The PDK used here is ASAP7 with modified .lib files: the timing, capacitance and power values were changed, while the .lef, .gds and wire RC files are unchanged. All results below are for the modified .lib, and differ from what the original PDK gives.

==> src/rtl/cache_nway_pkg.sv <==
// Shared types for the N-way line cache: address/line widths and controller states.
package cache_nway_pkg;

   typedef logic [15:0]  lc3b_word;
   typedef logic [127:0] lc3b_memband;

   typedef enum logic [1:0] {
      CHECK,
      WRITEBACK,
      ALLOCATE
   } lc3b_cache_state;

   function automatic lc3b_word line_addr(input lc3b_word a);
      return a & 16'hFFF0;
   endfunction

endpackage

==> src/rtl/cache_nway_plru.sv <==
// Tree pseudo-LRU for one set: victim walk over the current bits and the bit
// update for an access to i_way.
module plru_tree #(
   parameter  int WAYS  = 2,
   localparam int WAY_W = $clog2(WAYS)
) (
   input  logic [WAYS-2:0]  i_bits,
   input  logic [WAY_W-1:0] i_way,
   output logic [WAY_W-1:0] o_victim,
   output logic [WAYS-2:0]  o_next_bits
);

   logic [7:0]  w_pad_bits;
   logic [31:0] w_way32;
   logic        w_v2;
   logic        w_v1;
   logic        w_v0;

   // Walk an 8-way tree; narrower trees take the top WAY_W bits of the path.
   assign w_pad_bits = 8'(i_bits);
   assign w_v2       = w_pad_bits[0];
   assign w_v1       = w_v2 ? w_pad_bits[2] : w_pad_bits[1];
   assign w_v0       = w_pad_bits[{1'b0, w_v2, w_v1} + 3'd3];
   assign o_victim   = WAY_W'({w_v2, w_v1, w_v0} >> (3 - WAY_W));

   assign w_way32 = 32'(i_way);

   for (genvar n = 0; n < WAYS - 1; n++) begin : g_node
      localparam int          D = $clog2(n + 2) - 1;
      localparam int unsigned P = n + 1 - (1 << D);
      assign o_next_bits[n] = ((w_way32 >> (WAY_W - D)) == P) ? ~i_way[WAY_W-1-D] : i_bits[n];
   end

endmodule

==> src/rtl/cache_nway.sv <==
// N-way set-associative write-back, write-allocate line cache with its
// controller FSM between a line requester and physical memory.
//
// state     | meaning
// CHECK     | lookup; hits complete here, misses pick a victim
// WRITEBACK | dirty victim being written to pmem
// ALLOCATE  | fill line being read from pmem into the victim way
module cache_nway
   import cache_nway_pkg::*;
#(
   parameter int WAYS      = 2,
   parameter int SETS_LOG2 = 3
) (
   input  logic         clk,
   input  logic         reset,
   input  logic         mem_read,
   input  logic         mem_write,
   input  logic [15:0]  mem_address,
   input  logic [127:0] mem_wdata,
   output logic [127:0] mem_rdata,
   output logic         mem_resp,
   output logic         pmem_read,
   output logic         pmem_write,
   output logic [15:0]  pmem_address,
   output logic [127:0] pmem_wdata,
   input  logic [127:0] pmem_rdata,
   input  logic         pmem_resp
);

   localparam int SETS  = 1 << SETS_LOG2;
   localparam int TAG_W = 12 - SETS_LOG2;
   localparam int WAY_W = $clog2(WAYS);

   lc3b_cache_state   r_state;
   logic [WAYS-1:0]   r_valid [SETS];
   logic [WAYS-1:0]   r_dirty [SETS];
   logic [WAYS-2:0]   r_plru  [SETS];
   logic [WAY_W-1:0]  r_victim;

   logic [SETS_LOG2-1:0] w_index;
   logic [TAG_W-1:0]     w_tag;
   logic [TAG_W-1:0]     w_way_tag  [WAYS];
   lc3b_memband          w_way_data [WAYS];
   logic [WAYS-1:0]      w_hit_vec;
   logic [WAYS-1:0]      w_set_valid;
   logic [WAYS-1:0]      w_set_dirty;
   logic                 w_req;
   logic                 w_hit;
   logic                 w_hit_wr;
   logic                 w_fill;
   logic [WAY_W-1:0]     w_hit_way;
   logic [WAY_W-1:0]     w_victim;
   logic [WAY_W-1:0]     w_plru_victim;
   logic [WAYS-2:0]      w_plru_next;

   assign w_index     = mem_address[4+SETS_LOG2-1:4];
   assign w_tag       = mem_address[15:4+SETS_LOG2];
   assign w_set_valid = r_valid[w_index];
   assign w_set_dirty = r_dirty[w_index];
   assign w_req       = mem_read | mem_write;
   assign w_hit       = |w_hit_vec;
   assign w_hit_wr    = (r_state == CHECK) & mem_write & w_hit;
   assign w_fill      = (r_state == ALLOCATE) & pmem_resp;

   // Tag and data storage carry no reset; valid bits gate every use.
   for (genvar g = 0; g < WAYS; g++) begin : g_way
      logic [TAG_W-1:0] r_tag  [SETS];
      lc3b_memband      r_data [SETS];

      always_ff @(posedge clk) begin
         if (w_fill && (r_victim == WAY_W'(g))) begin
            r_tag[w_index]  <= w_tag;
            r_data[w_index] <= pmem_rdata;
         end else if (w_hit_wr && (w_hit_way == WAY_W'(g))) begin
            r_data[w_index] <= mem_wdata;
         end
      end

      assign w_way_tag[g]  = r_tag[w_index];
      assign w_way_data[g] = r_data[w_index];
      assign w_hit_vec[g]  = w_set_valid[g] && (r_tag[w_index] == w_tag);
   end

   always_comb begin
      w_hit_way = '0;
      w_victim  = w_plru_victim;
      for (int i = WAYS - 1; i >= 0; i--) begin
         if (w_hit_vec[i]) w_hit_way = WAY_W'(i);
         if (!w_set_valid[i]) w_victim = WAY_W'(i);
      end
   end

   plru_tree #(.WAYS(WAYS)) u_plru (
      .i_bits      (r_plru[w_index]),
      .i_way       (w_hit_way),
      .o_victim    (w_plru_victim),
      .o_next_bits (w_plru_next)
   );

   assign mem_resp  = (r_state == CHECK) & w_req & w_hit;
   assign mem_rdata = w_way_data[w_hit_way];

   always_ff @(posedge clk or posedge reset) begin
      if (reset) begin
         r_state      <= CHECK;
         r_victim     <= '0;
         pmem_read    <= 1'b0;
         pmem_write   <= 1'b0;
         pmem_address <= '0;
         pmem_wdata   <= '0;
         for (int s = 0; s < SETS; s++) begin
            r_valid[s] <= '0;
            r_dirty[s] <= '0;
            r_plru[s]  <= '0;
         end
      end else begin
         case (r_state)
            CHECK: begin
               if (w_req) begin
                  if (w_hit) begin
                     r_plru[w_index] <= w_plru_next;
                     if (mem_write) r_dirty[w_index][w_hit_way] <= 1'b1;
                  end else begin
                     r_victim <= w_victim;
                     if (w_set_valid[w_victim] && w_set_dirty[w_victim]) begin
                        r_state      <= WRITEBACK;
                        pmem_write   <= 1'b1;
                        pmem_address <= {w_way_tag[w_victim], w_index, 4'h0};
                        pmem_wdata   <= w_way_data[w_victim];
                     end else begin
                        r_state      <= ALLOCATE;
                        pmem_read    <= 1'b1;
                        pmem_address <= line_addr(mem_address);
                     end
                  end
               end
            end
            WRITEBACK: begin
               if (pmem_resp) begin
                  r_state      <= ALLOCATE;
                  pmem_write   <= 1'b0;
                  pmem_read    <= 1'b1;
                  pmem_address <= line_addr(mem_address);
               end
            end
            ALLOCATE: begin
               // The retry in CHECK hits and performs the PLRU update and any write.
               if (pmem_resp) begin
                  r_state                     <= CHECK;
                  pmem_read                   <= 1'b0;
                  r_valid[w_index][r_victim]  <= 1'b1;
                  r_dirty[w_index][r_victim]  <= 1'b0;
               end
            end
            default: r_state <= CHECK;
         endcase
      end
   end

endmodule

==> config.mk <==
export PLATFORM = asap7
export DESIGN_NAME = cache_nway
export DESIGN_NICKNAME = d
export VERILOG_FILES = /design/src/rtl/cache_nway_pkg.sv /design/src/rtl/cache_nway_plru.sv /design/src/rtl/cache_nway.sv
export SDC_FILE = /design/constraint.sdc
export NUM_CORES = 2
export LEC_CHECK = 0
export BUFFER_PORTS_ARGS = -buffer_cell BUFx4_ASAP7_75t_R
export CAP_MARGIN = 20
export CORE_MARGIN = 2
export CORE_UTILIZATION = 56
export CORNER = WC
export CTS_CLUSTER_DIAMETER = 10
export DETAILED_ROUTE_END_ITERATION = 7
export PLACE_DENSITY_LB_ADDON = 0.3
export SYNTH_ARGS = -nofsm -noshare
export SYNTH_HDL_FRONTEND = slang
export SYNTH_SLANG_ARGS = --single-unit
export WC_NLDM_LIB_FILES = /design/modified/asap7sc7p5t_AO_RVT_SS_nldm_211120.lib /design/modified/asap7sc7p5t_INVBUF_RVT_SS_nldm_220122.lib /design/modified/asap7sc7p5t_OA_RVT_SS_nldm_211120.lib /design/modified/asap7sc7p5t_SIMPLE_RVT_SS_nldm_211120.lib /design/modified/asap7sc7p5t_SEQ_RVT_SS_nldm_220123.lib
==> constraint.sdc <==
# times in ps, capacitances in fF
create_clock -name clk -period 3440 [get_ports clk]
set_input_delay 344 -clock clk [delete_from_list [all_inputs] [get_ports clk]]
set_output_delay 344 -clock clk [all_outputs]
set_load 0.5 [all_outputs]
==> asap7_excerpts/config.mk <==
# Some lines of asap7/config.mk
# The design's config.mk overrides what is set with ?=.
export DONT_USE_CELLS          = *x1p*_ASAP7* *xp*_ASAP7*
export DONT_USE_CELLS          += SDF* ICG*
export MIN_ROUTING_LAYER       ?= M2
export MIN_CLK_ROUTING_LAYER   ?= M4
export MAX_ROUTING_LAYER       ?= M7
==> asap7_excerpts/tech.lef <==
# Some lines of asap7/lef/asap7_tech_1x_201209.lef
LAYER M2
  TYPE ROUTING ;
  DIRECTION HORIZONTAL ;
  WIDTH 0.018 ;
  PITCH 0.045 0.036 ;
END M2
LAYER M3
  TYPE ROUTING ;
  DIRECTION VERTICAL ;
  PITCH 0.036 ;
  WIDTH 0.018 ;
END M3
LAYER M4
  TYPE ROUTING ;
  DIRECTION HORIZONTAL ;
  PITCH 0.048 ;
  WIDTH 0.024 ;
END M4
LAYER M5
  TYPE ROUTING ;
  DIRECTION VERTICAL ;
  PITCH 0.048 ;
  WIDTH 0.024 ;
END M5
LAYER M6
  TYPE ROUTING ;
  DIRECTION HORIZONTAL ;
  PITCH 0.064 ;
  WIDTH 0.032 ;
END M6
LAYER M7
  TYPE ROUTING ;
  DIRECTION VERTICAL ;
  PITCH 0.064 ;
  WIDTH 0.032 ;
  TYPE ROUTING ;
  DIRECTION VERTICAL ;
END M7
# Some lines of asap7/lef/asap7sc7p5t_28_R_1x_220121a.lef
SITE asap7sc7p5t
  CLASS CORE ;
  SIZE 0.054 BY 0.270 ;
END asap7sc7p5t
==> asap7_excerpts/setRC.tcl <==
# Some lines of asap7/setRC.tcl
# kohm/um and fF/um, for estimates until the routed wires are extracted.
set_layer_rc -layer M2 -resistance 4.62311E-02 -capacitance 1.84542E-01
set_layer_rc -layer M3 -resistance 3.63251E-02 -capacitance 1.53955E-01
set_layer_rc -layer M4 -resistance 2.03083E-02 -capacitance 1.89434E-01
set_layer_rc -layer M5 -resistance 1.93005E-02 -capacitance 1.71593E-01
set_layer_rc -layer M6 -resistance 1.18619E-02 -capacitance 1.76146E-01
set_layer_rc -layer M7 -resistance 1.25311E-02 -capacitance 1.47030E-01
set_wire_rc -signal -resistance 3.23151E-02 -capacitance 1.73323E-01
set_wire_rc -clock -resistance 5.13971E-02 -capacitance 1.44549E-01
==> asap7_excerpts/modified/cells.lib <==
/* Modified .lib (not the original ASAP7 values) */
/* An excerpt, not the whole library; the values are the modified ones that the flow read. It holds,
   for a selection of cell families, the type with the most instances after synthesis. Some cells of
   the worst setup path after synthesis are included. Some of that path's arcs have their delay
   table, with only the index points near the path's slews and loads. Where several tables fit an
   arc's edges, the slowest sets its delay; tables that set no delay on this path are left out. The
   other tables are samples, cut to their first index points. Units and nominal conditions, the same
   in each file, are given once. Everything else is left out. */
/* /design/modified/asap7sc7p5t_AO_RVT_SS_nldm_211120.lib (modified) */
library (asap7sc7p5t_AO_RVT_SS_nldm_211120) {
  delay_model : table_lookup;
  capacitive_load_unit (1,ff);
  leakage_power_unit : "1pW";
  time_unit : "1ps";
  voltage_unit : "1V";
  nom_voltage : 0.63;
  lu_table_template (delay_template_7x7_x1) {
    variable_1 : input_net_transition;
    variable_2 : total_output_net_capacitance;
  }
  cell (AO21x1_ASAP7_75t_R) {
    area : 0.08748;
    leakage_power () {
      value : 2185.93;
    }
    pin (Y) {
      direction : output;
      function : "(A1 * A2) + (B)";
      timing () {
        related_pin : "A1";
        timing_sense : positive_unate;
        timing_type : combinational;
        cell_rise (delay_template_7x7_x1) {
          index_1 ("5, 10, 20");
          index_2 ("0.72, 1.44, 2.88");
          values ( \
            "26.7381, 32.4278, 42.9105", \
            "28.1064, 33.7995, 44.2806", \
            "30.7528, 36.4087, 46.8933" \
          );
        }
      }
    }
    pin (A1) {
      direction : input;
      capacitance : 0.560812;
    }
    pin (A2) {
      direction : input;
      capacitance : 0.575795;
    }
    pin (B) {
      direction : input;
      capacitance : 0.576764;
    }
  }
}
/* /design/modified/asap7sc7p5t_INVBUF_RVT_SS_nldm_220122.lib (modified) */
library (asap7sc7p5t_INVBUF_RVT_SS_nldm_211120) {
  lu_table_template (delay_template_7x7_x1) {
    variable_1 : input_net_transition;
    variable_2 : total_output_net_capacitance;
  }
  cell (BUFx2_ASAP7_75t_R) {
    area : 0.0729;
    leakage_power () {
      value : 4695.89;
    }
    pin (Y) {
      direction : output;
      function : "A";
    }
    pin (A) {
      direction : input;
      capacitance : 0.52676;
    }
  }
  cell (BUFx6f_ASAP7_75t_R) {
    area : 0.1458;
    pin (Y) {
      direction : output;
      function : "A";
      timing () {
        related_pin : "A";
        timing_sense : positive_unate;
        timing_type : combinational;
        cell_rise (delay_template_7x7_x1) {
          index_1 ("5, 10");
          index_2 ("2.88, 5.76, 11.52");
          values ( \
            "17.0428, 20.1867, 25.7647", \
            "18.6214, 21.8188, 27.3502" \
          );
        }
      }
    }
    pin (A) {
      direction : input;
      capacitance : 1.16401;
    }
  }
  cell (INVx1_ASAP7_75t_R) {
    area : 0.04374;
    leakage_power () {
      value : 1513.32;
    }
    pin (Y) {
      direction : output;
      function : "!A";
    }
    pin (A) {
      direction : input;
      capacitance : 0.71767;
    }
  }
  cell (INVx3_ASAP7_75t_R) {
    area : 0.0729;
    pin (Y) {
      direction : output;
      function : "!A";
      timing () {
        related_pin : "A";
        timing_sense : negative_unate;
        timing_type : combinational;
        cell_fall (delay_template_7x7_x1) {
          index_1 ("5, 10, 20");
          index_2 ("2.88, 5.76");
          values ( \
            "9.64168, 14.6912", \
            "11.5398, 16.6063", \
            "15.394, 20.6662" \
          );
        }
      }
    }
    pin (A) {
      direction : input;
      capacitance : 2.03629;
    }
  }
}
/* /design/modified/asap7sc7p5t_OA_RVT_SS_nldm_211120.lib (modified) */
library (asap7sc7p5t_OA_RVT_SS_nldm_211120) {
  lu_table_template (delay_template_7x7_x1) {
    variable_1 : input_net_transition;
    variable_2 : total_output_net_capacitance;
  }
  power_lut_template (power_template_7x7_x1) {
    variable_1 : input_transition_time;
    variable_2 : total_output_net_capacitance;
  }
  cell (OA21x2_ASAP7_75t_R) {
    area : 0.10206;
    leakage_power () {
      value : 4866.58;
    }
    pin (Y) {
      direction : output;
      function : "(A1 * B) + (A2 * B)";
      timing () {
        related_pin : "B";
        timing_sense : positive_unate;
        timing_type : combinational;
        when : "(A1 * !A2)";
        cell_fall (delay_template_7x7_x1) {
          index_1 ("20, 40");
          index_2 ("1.44, 2.88");
          values ( \
            "25.5195, 29.292", \
            "31.3474, 35.1556" \
          );
        }
      }
      internal_power () {
        related_pin : "B";
        when : "(!A1 * A2)";
        rise_power (power_template_7x7_x1) {
          index_1 ("5, 10");
          index_2 ("1.44, 2.88");
          values ( \
            "0.101864, 0.106339", \
            "0.100439, 0.104756" \
          );
        }
      }
    }
    pin (A1) {
      direction : input;
      capacitance : 0.451444;
    }
    pin (A2) {
      direction : input;
      capacitance : 0.477773;
    }
    pin (B) {
      direction : input;
      capacitance : 0.467815;
    }
  }
}
/* /design/modified/asap7sc7p5t_SIMPLE_RVT_SS_nldm_211120.lib (modified) */
library (asap7sc7p5t_SIMPLE_RVT_SS_nldm_211120) {
  lu_table_template (delay_template_7x7_x1) {
    variable_1 : input_net_transition;
    variable_2 : total_output_net_capacitance;
  }
  power_lut_template (power_template_7x7_x1) {
    variable_1 : input_transition_time;
    variable_2 : total_output_net_capacitance;
  }
  cell (AND2x2_ASAP7_75t_R) {
    area : 0.08748;
    leakage_power () {
      value : 3455.44;
    }
    pin (Y) {
      direction : output;
      function : "(A * B)";
      timing () {
        related_pin : "A";
        timing_sense : positive_unate;
        timing_type : combinational;
        cell_fall (delay_template_7x7_x1) {
          index_1 ("10, 20");
          index_2 ("1.44, 2.88");
          values ( \
            "24.1477, 27.7978", \
            "26.8757, 30.5344" \
          );
        }
      }
    }
    pin (A) {
      direction : input;
      capacitance : 0.398271;
    }
    pin (B) {
      direction : input;
      capacitance : 0.436445;
    }
  }
  cell (MAJx2_ASAP7_75t_R) {
    area : 0.13122;
    leakage_power () {
      value : 5623.46;
    }
    pin (Y) {
      direction : output;
      function : "(A * B) + (A * C) + (B * C)";
      timing () {
        related_pin : "A";
        timing_sense : positive_unate;
        timing_type : combinational;
        cell_rise (delay_template_7x7_x1) {
          index_1 ("5, 10");
          index_2 ("1.44, 2.88, 5.76");
          values ( \
            "33.6126, 39.8555, 50.6663", \
            "35.2295, 41.455, 52.279" \
          );
        }
      }
    }
    pin (A) {
      direction : input;
      capacitance : 0.494733;
    }
    pin (B) {
      direction : input;
      capacitance : 0.931145;
    }
    pin (C) {
      direction : input;
      capacitance : 0.785533;
    }
  }
  cell (NAND2x1_ASAP7_75t_R) {
    area : 0.08748;
    leakage_power () {
      value : 1519.65;
    }
    pin (Y) {
      direction : output;
      function : "(!A) + (!B)";
      timing () {
        related_pin : "A";
        timing_sense : negative_unate;
        timing_type : combinational;
        cell_rise (delay_template_7x7_x1) {
          index_1 ("5, 10");
          index_2 ("0.72, 1.44, 2.88");
          values ( \
            "11.6241, 15.3099, 22.5263", \
            "12.9009, 16.6184, 23.8647" \
          );
        }
      }
      internal_power () {
        related_pin : "B";
        rise_power (power_template_7x7_x1) {
          index_1 ("5, 10, 20");
          index_2 ("0.72, 1.44");
          values ( \
            "0.119222, 0.122951", \
            "0.114326, 0.118995", \
            "0.110523, 0.113042" \
          );
        }
      }
    }
    pin (A) {
      direction : input;
      capacitance : 0.878654;
    }
    pin (B) {
      direction : input;
      capacitance : 0.878222;
    }
  }
  cell (NOR2x1_ASAP7_75t_R) {
    area : 0.08748;
    leakage_power () {
      value : 2583.33;
    }
    pin (Y) {
      direction : output;
      function : "(!A * !B)";
      timing () {
        related_pin : "A";
        timing_sense : negative_unate;
        timing_type : combinational;
        cell_rise (delay_template_7x7_x1) {
          index_1 ("5, 10, 20");
          index_2 ("0.72, 1.44, 2.88");
          values ( \
            "10.3191, 13.7602, 20.5672", \
            "11.5268, 14.9934, 21.8284", \
            "13.6176, 17.1101, 23.9867" \
          );
        }
      }
    }
    pin (A) {
      direction : input;
      capacitance : 0.846185;
    }
    pin (B) {
      direction : input;
      capacitance : 0.860089;
    }
  }
  cell (OR3x1_ASAP7_75t_R) {
    area : 0.08748;
    pin (Y) {
      direction : output;
      function : "(A) + (B) + (C)";
      timing () {
        related_pin : "B";
        timing_sense : positive_unate;
        timing_type : combinational;
        cell_fall (delay_template_7x7_x1) {
          index_1 ("40, 80");
          index_2 ("0.72, 1.44");
          values ( \
            "59.9662, 66.6077", \
            "68.9646, 75.873" \
          );
        }
      }
    }
    pin (A) {
      direction : input;
      capacitance : 0.626064;
    }
    pin (B) {
      direction : input;
      capacitance : 0.582429;
    }
    pin (C) {
      direction : input;
      capacitance : 0.583023;
    }
  }
  cell (OR5x1_ASAP7_75t_R) {
    area : 0.11664;
    leakage_power () {
      value : 1475.3;
    }
    pin (Y) {
      direction : output;
      function : "(A) + (B) + (C) + (D) + (E)";
      timing () {
        related_pin : "E";
        timing_sense : positive_unate;
        timing_type : combinational;
        cell_fall (delay_template_7x7_x1) {
          index_1 ("10, 20, 40");
          index_2 ("0.72, 1.44");
          values ( \
            "86.1624, 94.6751", \
            "88.4561, 96.9536", \
            "92.156, 100.649" \
          );
        }
      }
    }
    pin (A) {
      direction : input;
      capacitance : 0.550686;
    }
    pin (B) {
      direction : input;
      capacitance : 0.495602;
    }
    pin (C) {
      direction : input;
      capacitance : 0.493841;
    }
    pin (D) {
      direction : input;
      capacitance : 0.4953;
    }
    pin (E) {
      direction : input;
      capacitance : 0.537704;
    }
  }
  cell (TIEHIx1_ASAP7_75t_R) {
    area : 0.04374;
    leakage_power () {
      value : 3.01315;
    }
    pin (H) {
      direction : output;
      function : "1";
    }
  }
  cell (XNOR2x1_ASAP7_75t_R) {
    area : 0.17496;
    pin (Y) {
      direction : output;
      function : "(A * B) + (!A * !B)";
      timing () {
        related_pin : "B";
        timing_sense : positive_unate;
        timing_type : combinational;
        when : "A";
        cell_fall (delay_template_7x7_x1) {
          index_1 ("20, 40, 80");
          index_2 ("0.72, 1.44");
          values ( \
            "28.2181, 31.6401", \
            "34.285, 37.6751", \
            "42.9147, 46.3906" \
          );
        }
      }
    }
    pin (A) {
      direction : input;
      capacitance : 1.212;
    }
    pin (B) {
      direction : input;
      capacitance : 1.21967;
    }
  }
  cell (XNOR2x2_ASAP7_75t_R) {
    area : 0.16038;
    leakage_power () {
      value : 4427.95;
    }
    pin (Y) {
      direction : output;
      function : "(A * B) + (!A * !B)";
    }
    pin (A) {
      direction : input;
      capacitance : 0.784906;
    }
    pin (B) {
      direction : input;
      capacitance : 0.747148;
    }
  }
}
/* /design/modified/asap7sc7p5t_SEQ_RVT_SS_nldm_220123.lib (modified) */
library (asap7sc7p5t_SEQ_RVT_SS_nldm_220123) {
  lu_table_template (delay_template_7x7) {
    variable_1 : input_net_transition;
    variable_2 : total_output_net_capacitance;
  }
  power_lut_template (passive_power_template_7x1) {
    variable_1 : input_transition_time;
  }
  cell (DFFHQNx1_ASAP7_75t_R) {
    area : 0.2916;
    leakage_power () {
      value : 6044.62;
    }
    pin (QN) {
      direction : output;
      function : "IQN";
      timing () {
        related_pin : "CLK";
        timing_sense : non_unate;
        timing_type : rising_edge;
        cell_rise (delay_template_7x7) {
          index_1 ("5, 10");
          index_2 ("0.72, 1.44");
          values ( \
            "57.1816, 63.5238", \
            "58.6814, 65.0193" \
          );
        }
      }
    }
    pin (CLK) {
      direction : input;
      capacitance : 0.486835;
      internal_power () {
        when : "(!D * !QN)";
        fall_power (passive_power_template_7x1) {
          index_1 ("5, 10, 20");
          values ( \
            "0.315911, 0.314439, 0.311571" \
          );
        }
      }
    }
    pin (D) {
      direction : input;
      capacitance : 0.571951;
    }
    ff (IQN,IQNN) {
      clocked_on : "CLK";
      next_state : "!D";
    }
  }
}
The following results are with the modified .lib, not the original.
* Word-level counts from Yosys, hierarchy flattened *
Memories as Yosys holds them, arrays and structs flattened.
Index checks and enable logic that the tools add are counted.

storage, ports and cells
  output and inout bits = 275
  memories = 4
  register bits = 189
  input bits = 277
  memory bits (writable) = 2,192
  logic and storage cells = 172

memories
  name             depth  bits a word  read ports  clocked after memory_dff  wr ports  RTL line          text
  g_way[0].r_data  8      128          1           0                         1         cache_nway.sv:68  lc3b_memband r_data [SETS];
  g_way[1].r_data  8      128          1           0                         1         cache_nway.sv:68
  g_way[0].r_tag   8      9            1           0                         1         cache_nway.sv:67  logic [TAG_W-1:0] r_tag [SETS];
  g_way[1].r_tag   8      9            1           0                         1         cache_nway.sv:67

cells by class
  bitwise gates (word level) = 18
  reductions and logical operators = 24
  equal/unequal tests = 12
  magnitude comparators = 9
  multiplexer cells = 75

operators by type and width
  kind                  number
  $mux W128             8
  $mux W16              8
  $pmux W16 S2          2
  $or A16 B16 Y16       2
  $mux W1               31
  $mux W9               3
  $mux W2               11
  $eq A9 B9 Y1          2
  $and A16 B16 Y16      1
  $not A16 Y16          1
  $ne A2 B2 Y1 const B  7
  $bmux W2 S3           2
  $demux W2 S3          2
  $reduce_and A4 Y1     3
  $logic_and A1 B1 Y1   10
  $reduce_and A5 Y1     2
  $bwmux W8             1
  $lt A1 B2 Y1 const B  3
  $pmux W2 S3           1
  $reduce_and A3 Y1     2
  $reduce_and A6 Y1     1
  $and A1 B1 Y1         5
  $ge A2 B2 Y1 const B  2
  $ge A4 B4 Y1 const B  1
  19 further kinds      27

* Logic depth before layout (Yosys ltp) *
  depth after elaboration = 18
  gate-level depth with buffers = 16
  mapped depth without buffers = 10

* Cells and area by module *
Synthesis repeated with hierarchy kept, for this count alone.

unflattened totals
  cells, all modules = 10,122
  area, all modules = 1,630.044 um^2

by module, submodules not included
  module      seq. area each (um^2)  times used  area each (um^2)  cells an instance
  cache_nway  709.317                1           1,629.898         10,120
  plru_tree   0.000                  1           0.146             2

* Worst setup path before layout *
No wires, ideal clock.

  path type = input -> output
  from = input port mem_address[5]
  to = output port mem_rdata[11]
  data arrival time = 935.9 ps
  required time = 3,096.0 ps
  stages on the path = 13
  buffers on the path = 4
  setup slack = 2,160.1 ps
  path through = BUFx6f > INVx3 > AND2x2 > BUFx3 > OA211x2 > OR4x1 > XNOR2x1 > OR4x1 > OR3x1 > BUFx2 > BUFx2 > OR5x1 > OA21x2

between the ends
  word-level cells in the longest chain between the ends = 11
  elaborated cells on any way between the ends = 18
  those cells by class = eq/ne (2); mux (8); bitwise (2); reduce/logical (2); memory (4)

RTL lines
  what                                                                   RTL line           text
  start, declared                                                        cache_nway.sv:18   input logic [15:0] mem_address,
  parallel branches: the longest is 8 deep, another holds $mem_v2 Z8 W9  n/a
  $mux W128 (implied by the code) (*) (3 in series)                      cache_nway.sv:101  assign mem_rdata = w_way_data[w_hit_way];
  end, declared                                                          cache_nway.sv:20   output logic [127:0] mem_rdata,

Mark *: on every way between the ends. The select of a mux whose other input is x is not followed.

* Worst setup path in the final report *
  from = input port mem_address[4]
  to = output port mem_rdata[111]

The elaborated chain is that of the path after synthesis.

* Cells and area after synthesis, for the excerpt's cell types *
cells by type
  cell                           number  total area (um^2)
  OA21x2                         2,237   228.308
  DFFHQNx1                       2,192   639.187
  NAND2x1                        2,157   188.694
  BUFx2                          769     56.060
  AO21x1                         448     39.191
  AND2x2                         289     25.282
  INVx1                          201     8.792
  NOR2x1                         158     13.822
  OR5x1                          138     16.096
  OR3x1                          43      3.762
  BUFx6f                         41      5.978
  XNOR2x2                        3       0.481
  XNOR2x1                        1       0.175
  MAJx2                          1       0.131
  INVx3                          1       0.073
  TIEHIx1                        1       0.044
  types not in the excerpt (27)  2,136   320.935
  all cells                      10,816  1,547.011

* Worst setup path after synthesis, arc by arc *
No wires, ideal clock.

launch
  path type = input -> output
  arrival at the input port = 344.0 ps

arc by arc
  cell     timing arc  transitions   slew at the input (ps)  fanout  output load (fF)  arc delay (ps)
  BUFx6f   A to Y      rise to rise  0.0                     8       6.91              19.7
  INVx3    A to Y      rise to fall  18.7                    9       4.20              17.3
  AND2x2   A to Y      fall to fall  19.3                    2       1.11              25.9
  BUFx3    A to Y      fall to fall  10.7                    10      7.21              31.7
  OA211x2  B to Y      fall to fall  25.8                    1       0.58              46.9
  OR4x1    B to Y      fall to fall  16.9                    2       1.62              75.9
  XNOR2x1  B to Y      fall to fall  38.2                    1       0.63              33.3
  OR4x1    A to Y      fall to fall  20.4                    4       3.09              84.1
  OR3x1    B to Y      fall to fall  55.4                    2       1.05              66.5
  BUFx2    A to Y      fall to fall  27.6                    10      5.35              39.0
  BUFx2    A to Y      fall to fall  27.9                    10      5.38              39.2
  OR5x1    E to Y      fall to fall  28.0                    1       0.46              86.9
  OA21x2   B to Y      fall to fall  27.9                    1       0.50              25.3

end of the path
  data arrival time = 935.9 ps
  required time = 3,096.0 ps
  setup slack = 2,160.1 ps

The following results are with the modified .lib, not the original.
==> results.ini <==
[critical_path]
critPathMaxFanout = 83
crit_type = in -> out
r2r_start = r_valid[2]
r2r-end = g_way[1].r_data[6][32]
crit_required_ps = 3096
cp-start-kind = primary input
worstPathArrival_ps = 1501
cp-end-kind = output pin
ff2ff_setup_slack_ps = 2142
reg2regPathDepth = 13

[die]
die_h_um = 56.56
start_util = 0.5627
core_area_mm2 = 0.002749
fp.dieW_um = 56.56
num_rows = 194
dieArea_mm2 = 0.003199
pin_count = 552

[placed_design]
portBuffers = 543
place_area_mm2 = 0.001570
gp_congestion = 0.6043
dp_slack_ps = 1616
dpl.hpwl_um = 25960

[detailed_routing]
wl_m2_um = 14080
vias = 109200
drc = 0
postRouteAntennaNets = 0
wl_per_cell_um = 3.610
first_pass_iters = 5
wl_m4_um = 6192
initialDrtViolationCount = 2124
dr_wl_m3_um = 19910
routed_wl_um = 41910
drt-vias-per-instance = 9.409

[worst_hold_path]
min_to = r_valid[11]
hp-start = r_valid[11]
worst_hold_path_type = reg -> reg
hold_depth = 1

[timing]
tns_ps = 0
worst_slew_pin_slew_ps = 334.1
period_share = 0.5363
slew-limit-headroom = -0.04400
rsz0062_at_grt = no
fin_hold_ws_ps = 64.25
period_minus_slack_ps = 1845
finClkSkew_ps = 18.00
fmax_mhz = 542.0
setup_viol = 0
finalHoldViolations = 0
fin_ws_ps = 1595
drv_slew = 16

[layout]
final_nets = 11200
layout_common_cells = 2,237 x OA21x2, 2,192 x DFFHQNx1, 2,157 x NAND2x1
diodes = 0
fin_area_mm2 = 0.001645
drive_above_1_share = 0.3836
final_common_cell = OA21x2
area_delta_synth_final_pct = 6.359
nFillCells = 12730

[power_and_ir_drop]
vdd_drop_max_v = 0.0007884
p_per_area_mw_per_mm2 = 1416
leakagePower_nw = 39130

[global_route]
grt_usage = 0.1500
grt_overflow = 0
first_global_vias = 95540
grt_max_degree = 109
grt_pass1_wl_um = 59970

[clock_network]
clk_latency_ps = 136
clk_pin_slew_ps = 18
root_buffer = BUFx16f
cts_max_level = 4
cts_setup_buffers = 0
clkSinkCount = 2377
cts.path.max_buffers = 3
cts-buffers-inserted = 134
hold_buffers = 0
cts_tree = done
cts_resized = 0

[yosys]
synth.largest_area_cell = DFFHQNx1
synthTopCellsByArea = DFFHQNx1 41%, OA21x2 15%, NAND2x1 12%
synthCells = 10820
synth_ff_type = DFFHQNx1
synthDistinctLibCells = 43
synth_warnings = 1
synth.top_cell.area_share = 0.4132
ys_async_sr_fraction = 0.07783
synth-seq-cells = 2377
yosysSeqAreaShare = 0.4585
syn_area_mm2 = 0.001547
synth.avg_cell_area_um2 = 0.1430

[outcome]
failed_checks = slew limit
outcome = finished with violations

[run]
drv_cap = 0

## report_power, final
group	switching, W	total [W]	internal, W
sequential	0.000198	0.00104	0.000825
combinational	0.000301	0.000713	0.000391
clock	0.000247	0.000579	0.000328
## per-layer routing
layer | part of all wire | up-vias | track usage
M1 | - | 37740 | -
M7 | 0.00057 | - | 0.0007191
M6 | 0.0025 | 12 | 0.003269
M4 | 0.15 | 1136 | 0.05191
M3 | 0.48 | 8886 | 0.3004
M5 | 0.038 | 46 | 0.03575
M2 | 0.34 | 61430 | 0.3426
## area by class of cell
class | count | area (µm²) | share of cell area
inverter | 203 | 8.952 | 0.005441
timing repair buffer | 704 | 72.61 | 0.04413
sequential | 2377 | 709.3 | 0.4311
clock buffer | 185 | 66.35 | 0.04033
multi-input combinational | 7311 | 754.7 | 0.4587
tie | 189 | 8.267 | 0.005024
clock inverter | 58 | 8.121 | 0.004936
tap | 584 | 17.03 | 0.01035
## synth_stat cells, drive strengths merged, types with 2 or more instances
cell	number
AND3	145
INV	203
NAND2	2157
AO32	2
OA211	38
OAI21	34
OR5	138
BUF	923
OAI22	567
DFFASRHQN	185
NOR2	158
AOI22	2
NAND3	4
AND2	289
OR4	77
AO33	8
OA22	481
AOI21	76
AOI211	64
AND4	125
OR2	80
AO211	3
OR3	43
NOR3	2
OA21	2237
AO21	566
AO221	5
XNOR2	4
DFFHQN	2192
AO22	2
## logic make-up after synthesis
logic type      share of synthesized area
xor+xnor                        0.0004241
flops                              0.4585
other cells                    0.00005655
compound gates                     0.3003
simple gates                       0.1868
buf+inv                           0.05377
fa+ha+maj                      0.00008482
## worst max-delay path, stage by stage
cell,delay [ps]
BUFx4,53
INVx2,96
BUFx2,111
AO211x2,88
OA211x2,42
OR3x1,32
AND4x1,38
AND5x1,93
BUFx5,101
OR3x1,60
BUFx10,59
BUFx2,138
OR5x1,77
OA21x2,37
BUFx4,32
## through the flow
stage | power [W] | instances | utilization
floorplan | 0.001606 | 11000 | -
global placement | 0.001733 | 11370 | 0.5712
detailed placement | 0.001751 | 11370 | 0.5712
CTS | 0.002324 | 11610 | 0.5983
global route | 0.002397 | 11610 | 0.5985
finish | 0.002330 | 11610 | 0.5985
## sequential cells by signal (all words and copies together) (netlist names)
register	count
r_dirty	16
r_state	2
pmem_wdata	128
r_victim	1
r_valid	16
g_way.r_data	2048
pmem_write	1
g_way.r_tag	144
pmem_read	1
r_plru	8
pmem_address	12
## how the worst max path moves through the flow
stage,startpoint,end,slack (ps),depth (start not counted)
after floorplan,reset,pmem_address[10],2064,1
after global routing,mem_address[4],mem_rdata[111],1565,15
after detailed placement,mem_address[4],mem_rdata[111],1616,15
after CTS,mem_address[4],mem_rdata[111],1618,15
after global placement,mem_address[4],mem_rdata[111],1626,15
final,mem_address[4],mem_rdata[111],1595,15
Note: power is estimated with default switching activity, not from simulation.
